`config.mk`:
```
export PLATFORM = asap7
export DESIGN_NAME = deco_8_lineas_sec_flat
export DESIGN_NICKNAME = d
export VERILOG_FILES = /design/src/rtl/deco_8_lineas_sec_if.sv /design/src/rtl/deco_8_lineas_sec.sv /design/src/flat_wrapper.sv
export SDC_FILE = /design/constraint.sdc
export NUM_CORES = 1
export LEC_CHECK = 0
export ABC_CLOCK_PERIOD_IN_PS = 620
export BUFFER_PORTS_ARGS = -buffer_cell BUFx2_ASAP7_75t_R
export CORE_MARGIN = 0.5
export CORE_UTILIZATION = 30
export CORNER = TC
export CTS_CLUSTER_SIZE = 16
export DETAILED_ROUTE_END_ITERATION = 10
export HOLD_SLACK_MARGIN = 12.0
export MAX_ROUTING_LAYER = M5
export PLACE_DENSITY = 0.58
export SYNTH_ARGS = -nofsm -noshare
export SYNTH_HDL_FRONTEND = slang
export SYNTH_SLANG_ARGS = --single-unit
```
`constraint.sdc`:
```
# times in ps, capacitances in fF
create_clock -name clk -period 620 [get_ports clk]
set_input_delay 62 -clock clk [delete_from_list [all_inputs] [get_ports clk]]
set_output_delay 62 -clock clk [all_outputs]
set_load 5 [all_outputs]
```
`src/rtl/deco_8_lineas_sec_if.sv`:
```
// Eight-line decoder bus: valid/ready code input plus the registered one-hot line outputs.
// The decoder sits on the slave side. The producer of line numbers is the master.
interface deco_8_lineas_sec_if #(
  parameter int N_OUT = 8,
  parameter int W_IN  = 3
);
  logic             in_valid;
  logic [W_IN-1:0]  in_code;
  logic             in_ready;
  logic [N_OUT-1:0] ocho_lineas;
  logic             busy;
  logic             done;
  logic             err;

  modport master (
    output in_valid,
    output in_code,
    input  in_ready,
    input  ocho_lineas,
    input  busy,
    input  done,
    input  err
  );

  modport slave (
    input  in_valid,
    input  in_code,
    output in_ready,
    output ocho_lineas,
    output busy,
    output done,
    output err
  );
endinterface

```
`src/rtl/deco_8_lineas_sec.sv`:
```
// Sequential 3-to-8 line decoder: accepts a binary code over valid/ready, drives one line high
// for HOLD cycles, then keeps every line low for GAP cycles before it accepts the next code.
module deco_8_lineas_sec #(
  parameter int N_OUT = 8,
  parameter int W_IN  = 3,
  parameter int HOLD  = 4,
  parameter int GAP   = 1
) (
  input  logic               clk,
  input  logic               rst_n,
  deco_8_lineas_sec_if.slave bus
);

  localparam int               MAX_CNT   = (HOLD > GAP) ? HOLD : GAP;
  localparam int               CNT_W     = $clog2(MAX_CNT + 1);
  localparam logic [CNT_W-1:0] HOLD_LOAD = CNT_W'(HOLD - 1);
  localparam logic [CNT_W-1:0] GAP_LOAD  = CNT_W'((GAP > 0) ? (GAP - 1) : 0);
  localparam logic [W_IN:0]    N_OUT_W   = (W_IN + 1)'(N_OUT);

  typedef enum logic [1:0] {
    S_IDLE,
    S_DRIVE,
    S_GAP
  } state_t;

  state_t           state_q;
  state_t           state_n;
  logic [CNT_W-1:0] cnt_q;
  logic [CNT_W-1:0] cnt_n;
  logic [N_OUT-1:0] lines_q;
  logic [N_OUT-1:0] lines_n;
  logic             done_q;
  logic             done_n;
  logic             err_q;
  logic             err_n;
  logic [N_OUT-1:0] line_dec;
  logic             ready;
  logic             xfer;
  logic             code_ok;

  // Ready drops with reset itself, so nothing can be accepted while rst_n is low.
  assign ready   = rst_n & (state_q == S_IDLE);
  assign xfer    = bus.in_valid & ready;
  assign code_ok = ({1'b0, bus.in_code} < N_OUT_W);

  always_comb begin
    line_dec = '0;
    for (int i = 0; i < N_OUT; i++) begin
      if (bus.in_code == W_IN'(i)) begin
        line_dec[i] = 1'b1;
      end
    end
  end

  always_comb begin
    state_n = state_q;
    cnt_n   = cnt_q;
    lines_n = lines_q;
    done_n  = 1'b0;
    err_n   = 1'b0;
    case (state_q)
      S_IDLE: begin
        if (xfer) begin
          if (code_ok) begin
            lines_n = line_dec;
            cnt_n   = HOLD_LOAD;
            state_n = S_DRIVE;
          end else begin
            err_n = 1'b1;
          end
        end
      end
      S_DRIVE: begin
        if (cnt_q != '0) begin
          cnt_n = cnt_q - CNT_W'(1);
        end else begin
          lines_n = '0;
          done_n  = 1'b1;
          if (GAP > 0) begin
            cnt_n   = GAP_LOAD;
            state_n = S_GAP;
          end else begin
            state_n = S_IDLE;
          end
        end
      end
      S_GAP: begin
        lines_n = '0;
        if (cnt_q != '0) begin
          cnt_n = cnt_q - CNT_W'(1);
        end else begin
          state_n = S_IDLE;
        end
      end
      default: begin
        lines_n = '0;
        cnt_n   = '0;
        state_n = S_IDLE;
      end
    endcase
  end

  // An in-flight code is simply dropped on reset: lines clear at once and no done is produced.
  always_ff @(posedge clk or negedge rst_n) begin
    if (!rst_n) begin
      state_q <= S_IDLE;
      cnt_q   <= '0;
      lines_q <= '0;
      done_q  <= 1'b0;
      err_q   <= 1'b0;
    end else begin
      state_q <= state_n;
      cnt_q   <= cnt_n;
      lines_q <= lines_n;
      done_q  <= done_n;
      err_q   <= err_n;
    end
  end

  assign bus.in_ready    = ready;
  assign bus.ocho_lineas = lines_q;
  assign bus.busy        = (state_q != S_IDLE);
  assign bus.done        = done_q;
  assign bus.err         = err_q;

endmodule

```
`src/flat_wrapper.sv`:
```
// flat-port wrapper written by rule: the top's interface ports become plain ports
module deco_8_lineas_sec_flat 
#(
  parameter int N_OUT = 8,
  parameter int W_IN  = 3,
  parameter int HOLD  = 4,
  parameter int GAP   = 1
)
  (clk, rst_n, bus_in_valid, bus_in_code, bus_in_ready, bus_ocho_lineas, bus_busy, bus_done, bus_err);
  deco_8_lineas_sec_if #(.N_OUT(N_OUT), .W_IN(W_IN)) bus_i ();
  input  logic clk;
  input  logic rst_n;
  input wire logic [$bits(bus_i.in_valid)-1:0] bus_in_valid;
  input wire logic [$bits(bus_i.in_code)-1:0] bus_in_code;
  output wire logic [$bits(bus_i.in_ready)-1:0] bus_in_ready;
  output wire logic [$bits(bus_i.ocho_lineas)-1:0] bus_ocho_lineas;
  output wire logic [$bits(bus_i.busy)-1:0] bus_busy;
  output wire logic [$bits(bus_i.done)-1:0] bus_done;
  output wire logic [$bits(bus_i.err)-1:0] bus_err;
  assign bus_i.in_valid = bus_in_valid;
  assign bus_i.in_code = bus_in_code;
  assign bus_in_ready = bus_i.in_ready;
  assign bus_ocho_lineas = bus_i.ocho_lineas;
  assign bus_busy = bus_i.busy;
  assign bus_done = bus_i.done;
  assign bus_err = bus_i.err;
  deco_8_lineas_sec #(.N_OUT(N_OUT), .W_IN(W_IN), .HOLD(HOLD), .GAP(GAP)) u_core (.clk(clk), .rst_n(rst_n), .bus(bus_i));
endmodule
```
==> results.cfg, run 1 <==
[clocking]
clock-sinks = 14
cts_root_buf = BUFx2
clkLatencyLatePin_ps = 41
numCtsBuffers = 3
cts_tree = done
post_cts_resized = 0
ctsHtreeMaxLevel = 1
clk_pin_slew_ps = 23
hold_buffers = 0
cts_buffer_depth = 2
post-cts-setup-buffers = 0

[timing]
rsz0062_at_grt = no
setup_tns_ps = 0
max_slew_margin_pct = 63.6
setup_violations = 0
fin_crit_sh_pct = 45.8
slew_violations = 0
final-hold-violation-count = 0
worst_pin_slew_ps = 116
setup_slack_ps = 336
finalCriticalPeriod_ps = 284
fmax_mhz = 3520
holdWs_ps = 22.5
fin_skew_ps = 2.68

[die]
die_y_um = 7.09
pin_count = 18
dieWidth_um = 7.09
die_area_um2 = 50.2
rows = 22
core_area_um2 = 35.6
start_util_pct = 31.2

[synthesis]
syn_avg_cell_area_um2 = 0.135
yosysSeqAreaShare_pct = 47.8
synthArstFlopShare_pct = 100
yosysTopAreaCellShare_pct = 47.8
yosysWarnings = 1
yosys-top-cells-area = DFFASRHQNx1 48%, INVx1 7.1%, AND3x1 6.3%
synth_top_area_cell = DFFASRHQNx1
ys_ff_latch = 14
synthCells = 82
synth.distinct_cells = 24
syn_area_um2 = 11.1
synth_ff_type = DFFASRHQNx1

[job]
maxCapViolCount = 0

[setup_path]
critPathCaptureType = output pin
worstPathRequired_ps = 558
worst-path-max-fanout = 16
crit_type = reg -> out
startpoint = u_core.state_q[1]
r2r_cells = 4
r2r_start = u_core.state_q[1]
crit_arrival_ps = 222
cp-start-kind = flop

[routing]
vias = 821
wl_um = 188
avgViaCountPerCell = 5.33
first_pass_iters = 2
wl_per_cell_um = 1.22
drtIter0Drc = 21
drc = 0
ant_nets = 0

[placed_design]
gp_congestion = 0.524
dpl_worst_slack_ps = 356
port_buffers = 16
dp_hpwl_um = 145
dp_cells = 151
place_area_um2 = 13.8

[cells_and_area]
drive_gt1_share_pct = 30.0
final_area_um2 = 14.0
fin_cells = 154
fin_util_pct = 39.3
area_growth_pct = 25.9
num_antenna_cells = 0
nets = 118
nFillCells = 187

[pwr]
leakage_nw = 8.45
p_per_area_nw_per_um2 = 10700
vdd_drop_max_v = 0.00210
p_total_mw = 0.150

[worst_hold_path]
hold_class = in -> async

[grt]
grt_max_degree = 18
grt_overflow = 0
grt_use_total_pct = 6.74
grt_pass1_wl_um = 325
grt_pass1_vias = 784

[run_status]
status = complete, no violations
## layout make-up
cell class	instances	area (um^2)	area share [%]
multi-input combinational	44	4.56	32.6
tap	44	1.28	9.18
sequential	14	5.31	38.0
clock buffer	3	0.219	1.56
tie	15	0.656	4.69
inverter	18	0.787	5.63
timing repair buffer	16	1.17	8.34
## cells in the final DEF (no fill, tap or decap), drive strengths merged
cell type	count
OAI22	1
BUF	19
OR4	2
AND4	1
AO32	1
AO21	10
OR3	1
AND5	6
OR2	1
AND2	3
MAJ	1
NOR2	1
INV	18
AND3	8
DFFASRHQN	14
TIEHI	14
NAND2	2
OA21	1
AOI21	3
TIELO	1
OA211	1
AO22	1
## state kept, by name, indices dropped and copies added, names as in the netlist
name and flops:
u_core.bus.ocho_lineas 8, u_core.bus.done 1, u_core.state_q 2, u_core.cnt_q 3
## cell families after synthesis
group                    Yosys count  share of synthesized area, %
AND/OR/NAND/NOR                   25                          23.0
adder cells (fa/ha/maj)            1                          1.18
other                              2                         0.787
buffers and inverters             22                          10.4
flip-flops                        14                          47.8
AO/OA/AOI/OAI                     18                          16.9
## power by group
group          switching, mW  internal, mW  leakage [nW]
Sequential            0.0133        0.0384          2.21
Combinational         0.0497        0.0355          6.03
Clock                0.00785       0.00502         0.205
## layer usage
| layer | vias up | routed length [um] | track usage (%) |
|---|---|---|---|
| M1 | 320 | - | - |
| M2 | 442 | 72 | 11.2 |
| M3 | 48 | 88 | 10.1 |
| M4 | 11 | 18 | 1.69 |
| M5 | 0 | 8 | 2.42 |
| M6 | 0 | 0 | - |
| M7 | - | 0 | - |
## critical path: stages (launching register included)
cell and delay, ps:
DFFASRHQNx1 108, NAND2x2 36, BUFx2 35
## final timing paths
check                                            end  slack, ps
max                                         bus_busy        336
min                        u_core.bus.ocho_lineas[1]         23
max reg2reg                u_core.bus.ocho_lineas[4]        352
min reg2reg                u_core.bus.ocho_lineas[2]         57
max in group asynchronous            u_core.cnt_q[2]        576
min in group clk                   u_core.state_q[0]         54
## cells in the mapped netlist (2+ instances only)
cell type     n
AND2x2        3
OR4x2         2
INVx1        18
AOI21x1       3
NAND2x2       2
AND3x1        8
BUFx2         3
AND5x1        6
AO21x2        3
DFFASRHQNx1  14
AO21x1        7
(Power assumes the default switching activity.)
==> run 2: changes to the inputs <==
--- a/config.mk
+++ b/config.mk
@@ -5,7 +5,7 @@
 export SDC_FILE = /design/constraint.sdc
 export NUM_CORES = 1
 export LEC_CHECK = 0
-export ABC_CLOCK_PERIOD_IN_PS = 620
+export ABC_CLOCK_PERIOD_IN_PS = 270
 export BUFFER_PORTS_ARGS = -buffer_cell BUFx2_ASAP7_75t_R
 export CORE_MARGIN = 0.5
 export CORE_UTILIZATION = 30
==> constraint.sdc (replaced) <==
# times in ps, capacitances in fF
create_clock -name clk -period 270 [get_ports clk]
set_input_delay 27 -clock clk [delete_from_list [all_inputs] [get_ports clk]]
set_output_delay 27 -clock clk [all_outputs]
set_load 5 [all_outputs]
==> results.cfg, run 2 (same netlist as run 1, synthesis figures left out) <==
[run_status]
status = complete, no violations

[cells_and_area]
largest_reg_flops = 8
num_antenna_cells = 0
drive_gt1_share_pct = 33.6
fin_util_pct = 40.9
final_common_cell = BUFx2
area_growth_pct = 31.2
nets = 123
layout_common_cells = 20 x BUFx2, 18 x INVx1, 14 x DFFASRHQNx1, 14 x TIEHIx1, 8 x AND3x1
nFillCells = 196

[clocking]
clk_pin_slew_ps = 27
post-cts-setup-buffers = 0
cts_root_buf = BUFx2
cts_buffer_depth = 2
cts_tree = done
clock-sinks = 14
clkLatencyLatePin_ps = 43
ctsHtreeMaxLevel = 1
numCtsBuffers = 3

[routing]
avgViaCountPerCell = 5.18
drc = 0
first_pass_iters = 2
ant_nets = 0
wl_um = 196
wl_per_cell_um = 1.23
vias = 829
drtIter0Drc = 8

[setup_path]
path_depth = 3
worst-path-max-fanout = 8
crit_arrival_ps = 217
reg2reg_to = u_core.bus.ocho_lineas[0]
critPathMaxStageDelay_ps = 88
reg2reg_setup_slack_ps = 34
cp-start-kind = flop
cp_top_family = flip-flops
path_buf_inv = 2
startpoint = u_core.state_q[1]
r2r_start = u_core.state_q[1]
cp_slowest_cell = DFFASRHQNx1
crit_type = reg -> out
worstPathRequired_ps = 243
r2r_cells = 4
critPathCaptureType = output pin
worstPathCellList = BUFx3 > AND3x1 > BUFx2

[grt]
m4_usage_pct = 2.36
gr-max-usage-layer = M2
grt_max_degree = 17
grt_pass1_wl_um = 325
use_m3_pct = 10.5
use_m2_pct = 11.0
grt_use_total_pct = 6.79
grt_overflow = 0
grt_pass1_vias = 777

[timing]
finalCriticalPeriod_ps = 244
slew_violations = 0
fin_crit_sh_pct = 90.4
setup_tns_ps = 0
fin_skew_ps = 3.16
worst_pin_slew_ps = 69.0
max_slew_margin_pct = 78.4
fmax_mhz = 4100
setup_violations = 0
rsz0062_at_grt = no
final-hold-violation-count = 0

[pwr]
p_per_area_nw_per_um2 = 25300
vdd_drop_max_v = 0.00497
leakage_nw = 9.31

[die]
dieWidth_um = 7.09
pin_count = 18
die_area_um2 = 50.2
rows = 22
core_area_um2 = 35.6
start_util_pct = 31.2
die_y_um = 7.09

[worst_hold_path]
hold_class = in -> async

[placed_design]
gp_congestion = 0.507
dp_hpwl_um = 155
port_buffers = 16

[job]
maxCapViolCount = 0
-- run 2: cell types whose count changed in the layout (fill, tap and decap cells not counted), sizes merged --
cell,change
BUF,+6
-- run 2: what timing repair did --
item,in CTS,in global routing
resized for setup,0,0
hold buffers,1,0
endpoints found under the hold margin,14,0
-- run 2: cell type report --
cell class	instances	area (um^2)	area share, %
flip-flops and latches	14	5.31	36.4
multi-input cells	44	4.56	31.3
repair buffers	21	1.59	10.9
well taps	44	1.28	8.80
inverters	18	0.787	5.40
tie cells	15	0.656	4.50
clock buffers	4	0.394	2.70
-- run 2: worst register-to-register path, stage delays in order, from the launching register on --
cell and delay [ps]:
DFFASRHQNx1 89, NAND2x2 30, AO21x2 40, AND5x1 47
AO21x2 18
-- run 2: per-stage QoR --
step	instances	power (mW)	hold slack [ps]	setup slack (ps)	instance area [um^2]
floorplan	95	0.288	5.84	25.9	11.7
global placement	155	0.326	49.2	37.9	14.1
global route	160	0.383	12.4	18.7	14.6
detailed placement	155	0.327	49.6	34.0	14.1
finish	160	0.368	13.3	26.0	14.6
CTS	160	0.372	12.8	24.2	14.6
-- run 2: how the worst max path moves through the flow --
stage	endpoint
after detailed placement	u_core.bus.ocho_lineas[7]
after global routing	bus_in_ready
after CTS	bus_in_ready
after floorplan	u_core.bus.ocho_lineas[0]
after global placement	u_core.bus.ocho_lineas[3]
final	bus_in_ready
-- run 2: power breakdown --
part / leakage [nW] / total [mW] / switching (mW) / internal, mW
sequential: 2.21 / 0.107 / 0.0191 / 0.0880
combinational: 6.65 / 0.217 / 0.128 / 0.0895
clock: 0.443 / 0.0440 / 0.0203 / 0.0238
total: 9.31 / 0.368 / 0.167 / 0.201
-- run 2: layer usage --
layer  up-vias  routed length, um
M1         331                  -
M2         451                 76
M3          37                100
M4          10                 13
M5           0                  5
M6           0                  0
M7           -                  0
==> run 3: changes to the inputs <==
--- a/config.mk
+++ b/config.mk
@@ -15,6 +15,7 @@
 export HOLD_SLACK_MARGIN = 12.0
 export MAX_ROUTING_LAYER = M5
 export PLACE_DENSITY = 0.58
+export RECOVER_POWER = 50
 export SYNTH_ARGS = -nofsm -noshare
 export SYNTH_HDL_FRONTEND = slang
 export SYNTH_SLANG_ARGS = --single-unit
==> results.cfg, run 3 (same netlist as run 1, synthesis figures left out) <==
[grt]
m4_usage_pct = 2.36
grt_use_total_pct = 6.79
grt_pass1_wl_um = 325
use_m3_pct = 10.5
gr-max-usage-layer = M2
use_m2_pct = 11.0
grt_max_degree = 17
grt_overflow = 0
grt_pass1_vias = 777

[die]
core_area_um2 = 35.6
dieWidth_um = 7.09
start_util_pct = 31.2
pin_count = 18
die_area_um2 = 50.2
rows = 22
die_y_um = 7.09

[placed_design]
gp_congestion = 0.507
dp_hpwl_um = 155
port_buffers = 16

[timing]
rsz0062_at_grt = no
max_slew_margin_pct = 78.4
final-hold-violation-count = 0
fmax_mhz = 4100
fin_skew_ps = 3.16
fin_crit_sh_pct = 90.4
setup_tns_ps = 0
setup_violations = 0
slew_violations = 0
holdWs_ps = 17.3
worst_pin_slew_ps = 69.0
finalCriticalPeriod_ps = 244

[clocking]
clock-sinks = 14
ctsHtreeMaxLevel = 1
post_cts_resized = 0
post-cts-setup-buffers = 0
cts_root_buf = BUFx2
clk_pin_slew_ps = 27
cts_buffer_depth = 2
cts_tree = done
numCtsBuffers = 3
clkLatencyLatePin_ps = 43

[setup_path]
cp-start-kind = flop
crit_type = reg -> out
cp_top_family = flip-flops
path_buf_inv = 2
worstPathCellList = BUFx3 > AND3x1 > BUFx2
cp_slowest_cell = DFFASRHQNx1
crit_arrival_ps = 217
critPathMaxStageDelay_ps = 88
worstPathRequired_ps = 243
reg2reg_setup_slack_ps = 34
critPathCaptureType = output pin
worst-path-max-fanout = 8

[cells_and_area]
num_antenna_cells = 0
largest_reg_flops = 8
final_common_cell = BUFx2
nets = 123
layout_common_cells = 21 x BUFx2, 18 x INVx1, 14 x DFFASRHQNx1, 14 x TIEHIx1, 8 x AND3x1
area_growth_pct = 31.1
drive_gt1_share_pct = 33.6

[pwr]
internal-power_mw = 0.201
vdd_drop_max_v = 0.00497
seq_power_share_pct = 29.1
p_per_area_nw_per_um2 = 25300
swShare_pct = 45.4
leakage_nw = 9.27
comb_power_share_pct = 59.0
clkPwrFrac_pct = 12.0
p_sw_mw = 0.167

[routing]
drc = 0
vias = 829
wl_um = 196
drtIter0Drc = 8
ant_nets = 0
m3_length_um = 100
avgViaCountPerCell = 5.18
wl_per_cell_um = 1.23
drt-m2-wl_um = 76
wl_m4_um = 13
first_pass_iters = 2

[worst_hold_path]
hold_class = in -> reg

[job]
maxCapViolCount = 0

[run_status]
status = complete, no violations
run 3: path summary, 6_finish.rpt:
path	from	depth (start not counted)	to
worst max register to register	u_core.state_q[1]	4	u_core.bus.ocho_lineas[0]
min in group asynchronous	rst_n	3	u_core.bus.ocho_lineas[2]
worst min register to register	u_core.bus.ocho_lineas[2]	1	u_core.bus.ocho_lineas[2]
max in group asynchronous	rst_n	3	u_core.bus.done
worst max-delay path	u_core.state_q[1]	3	bus_in_ready
worst min-delay path	bus_in_valid	3	u_core.state_q[0]
run 3: layout make-up:
cell class | instances | area, um^2
Fill cell | 196 | 21.0
Sequential cell | 14 | 5.31
Multi-Input combinational cell | 44 | 4.56
Timing Repair Buffer | 21 | 1.57
Tap cell | 44 | 1.28
Inverter | 18 | 0.787
Tie cell | 15 | 0.656
Clock buffer | 4 | 0.394
run 3: worst min-delay path, delay by kind of cell:
kind / cells / cell delay, ps
AO/OA/AOI/OAI: 1 / 18
AND/OR/NAND/NOR: 1 / 17
buffers and inverters: 1 / 16
run 3: stage by stage:
step	utilization, %	power (mW)	setup WS [ps]	std cells	area, um^2
2_1_floorplan	-	0.288	25.9	95	11.7
3_3_place_gp	39.6	0.326	37.9	155	14.1
3_5_place_dp	39.6	0.327	34.0	155	14.1
4_1_cts	40.9	0.372	24.2	160	14.6
5_1_grt	40.9	0.383	18.5	160	14.6
6_report	40.9	0.368	25.9	160	14.6
run 3: what timing repair did:
action / in CTS / in global routing
setup endpoints to repair: 0 / 0
hold buffers: 1 / 0
endpoints found under the hold margin: 14 / 0
run 3: per-layer routing:
| metal | vias to the layer above | share of wire [%] |
|---|---|---|
| M4 | 10 | 6.6 |
| M7 | - | 0 |
| M2 | 451 | 39 |
| M1 | 331 | - |
| M5 | 0 | 2.6 |
| M3 | 37 | 51 |
| M6 | 0 | 0 |
run 3: power groups by stage:
stage          clock, mW  combinational, mW  sequential [mW]
6_report          0.0440              0.217            0.107
5_1_grt           0.0474              0.227            0.109
4_1_cts           0.0455              0.219            0.107
3_5_place_dp           0              0.218            0.109
3_3_place_gp           0              0.217            0.109
2_1_floorplan          0              0.179            0.109
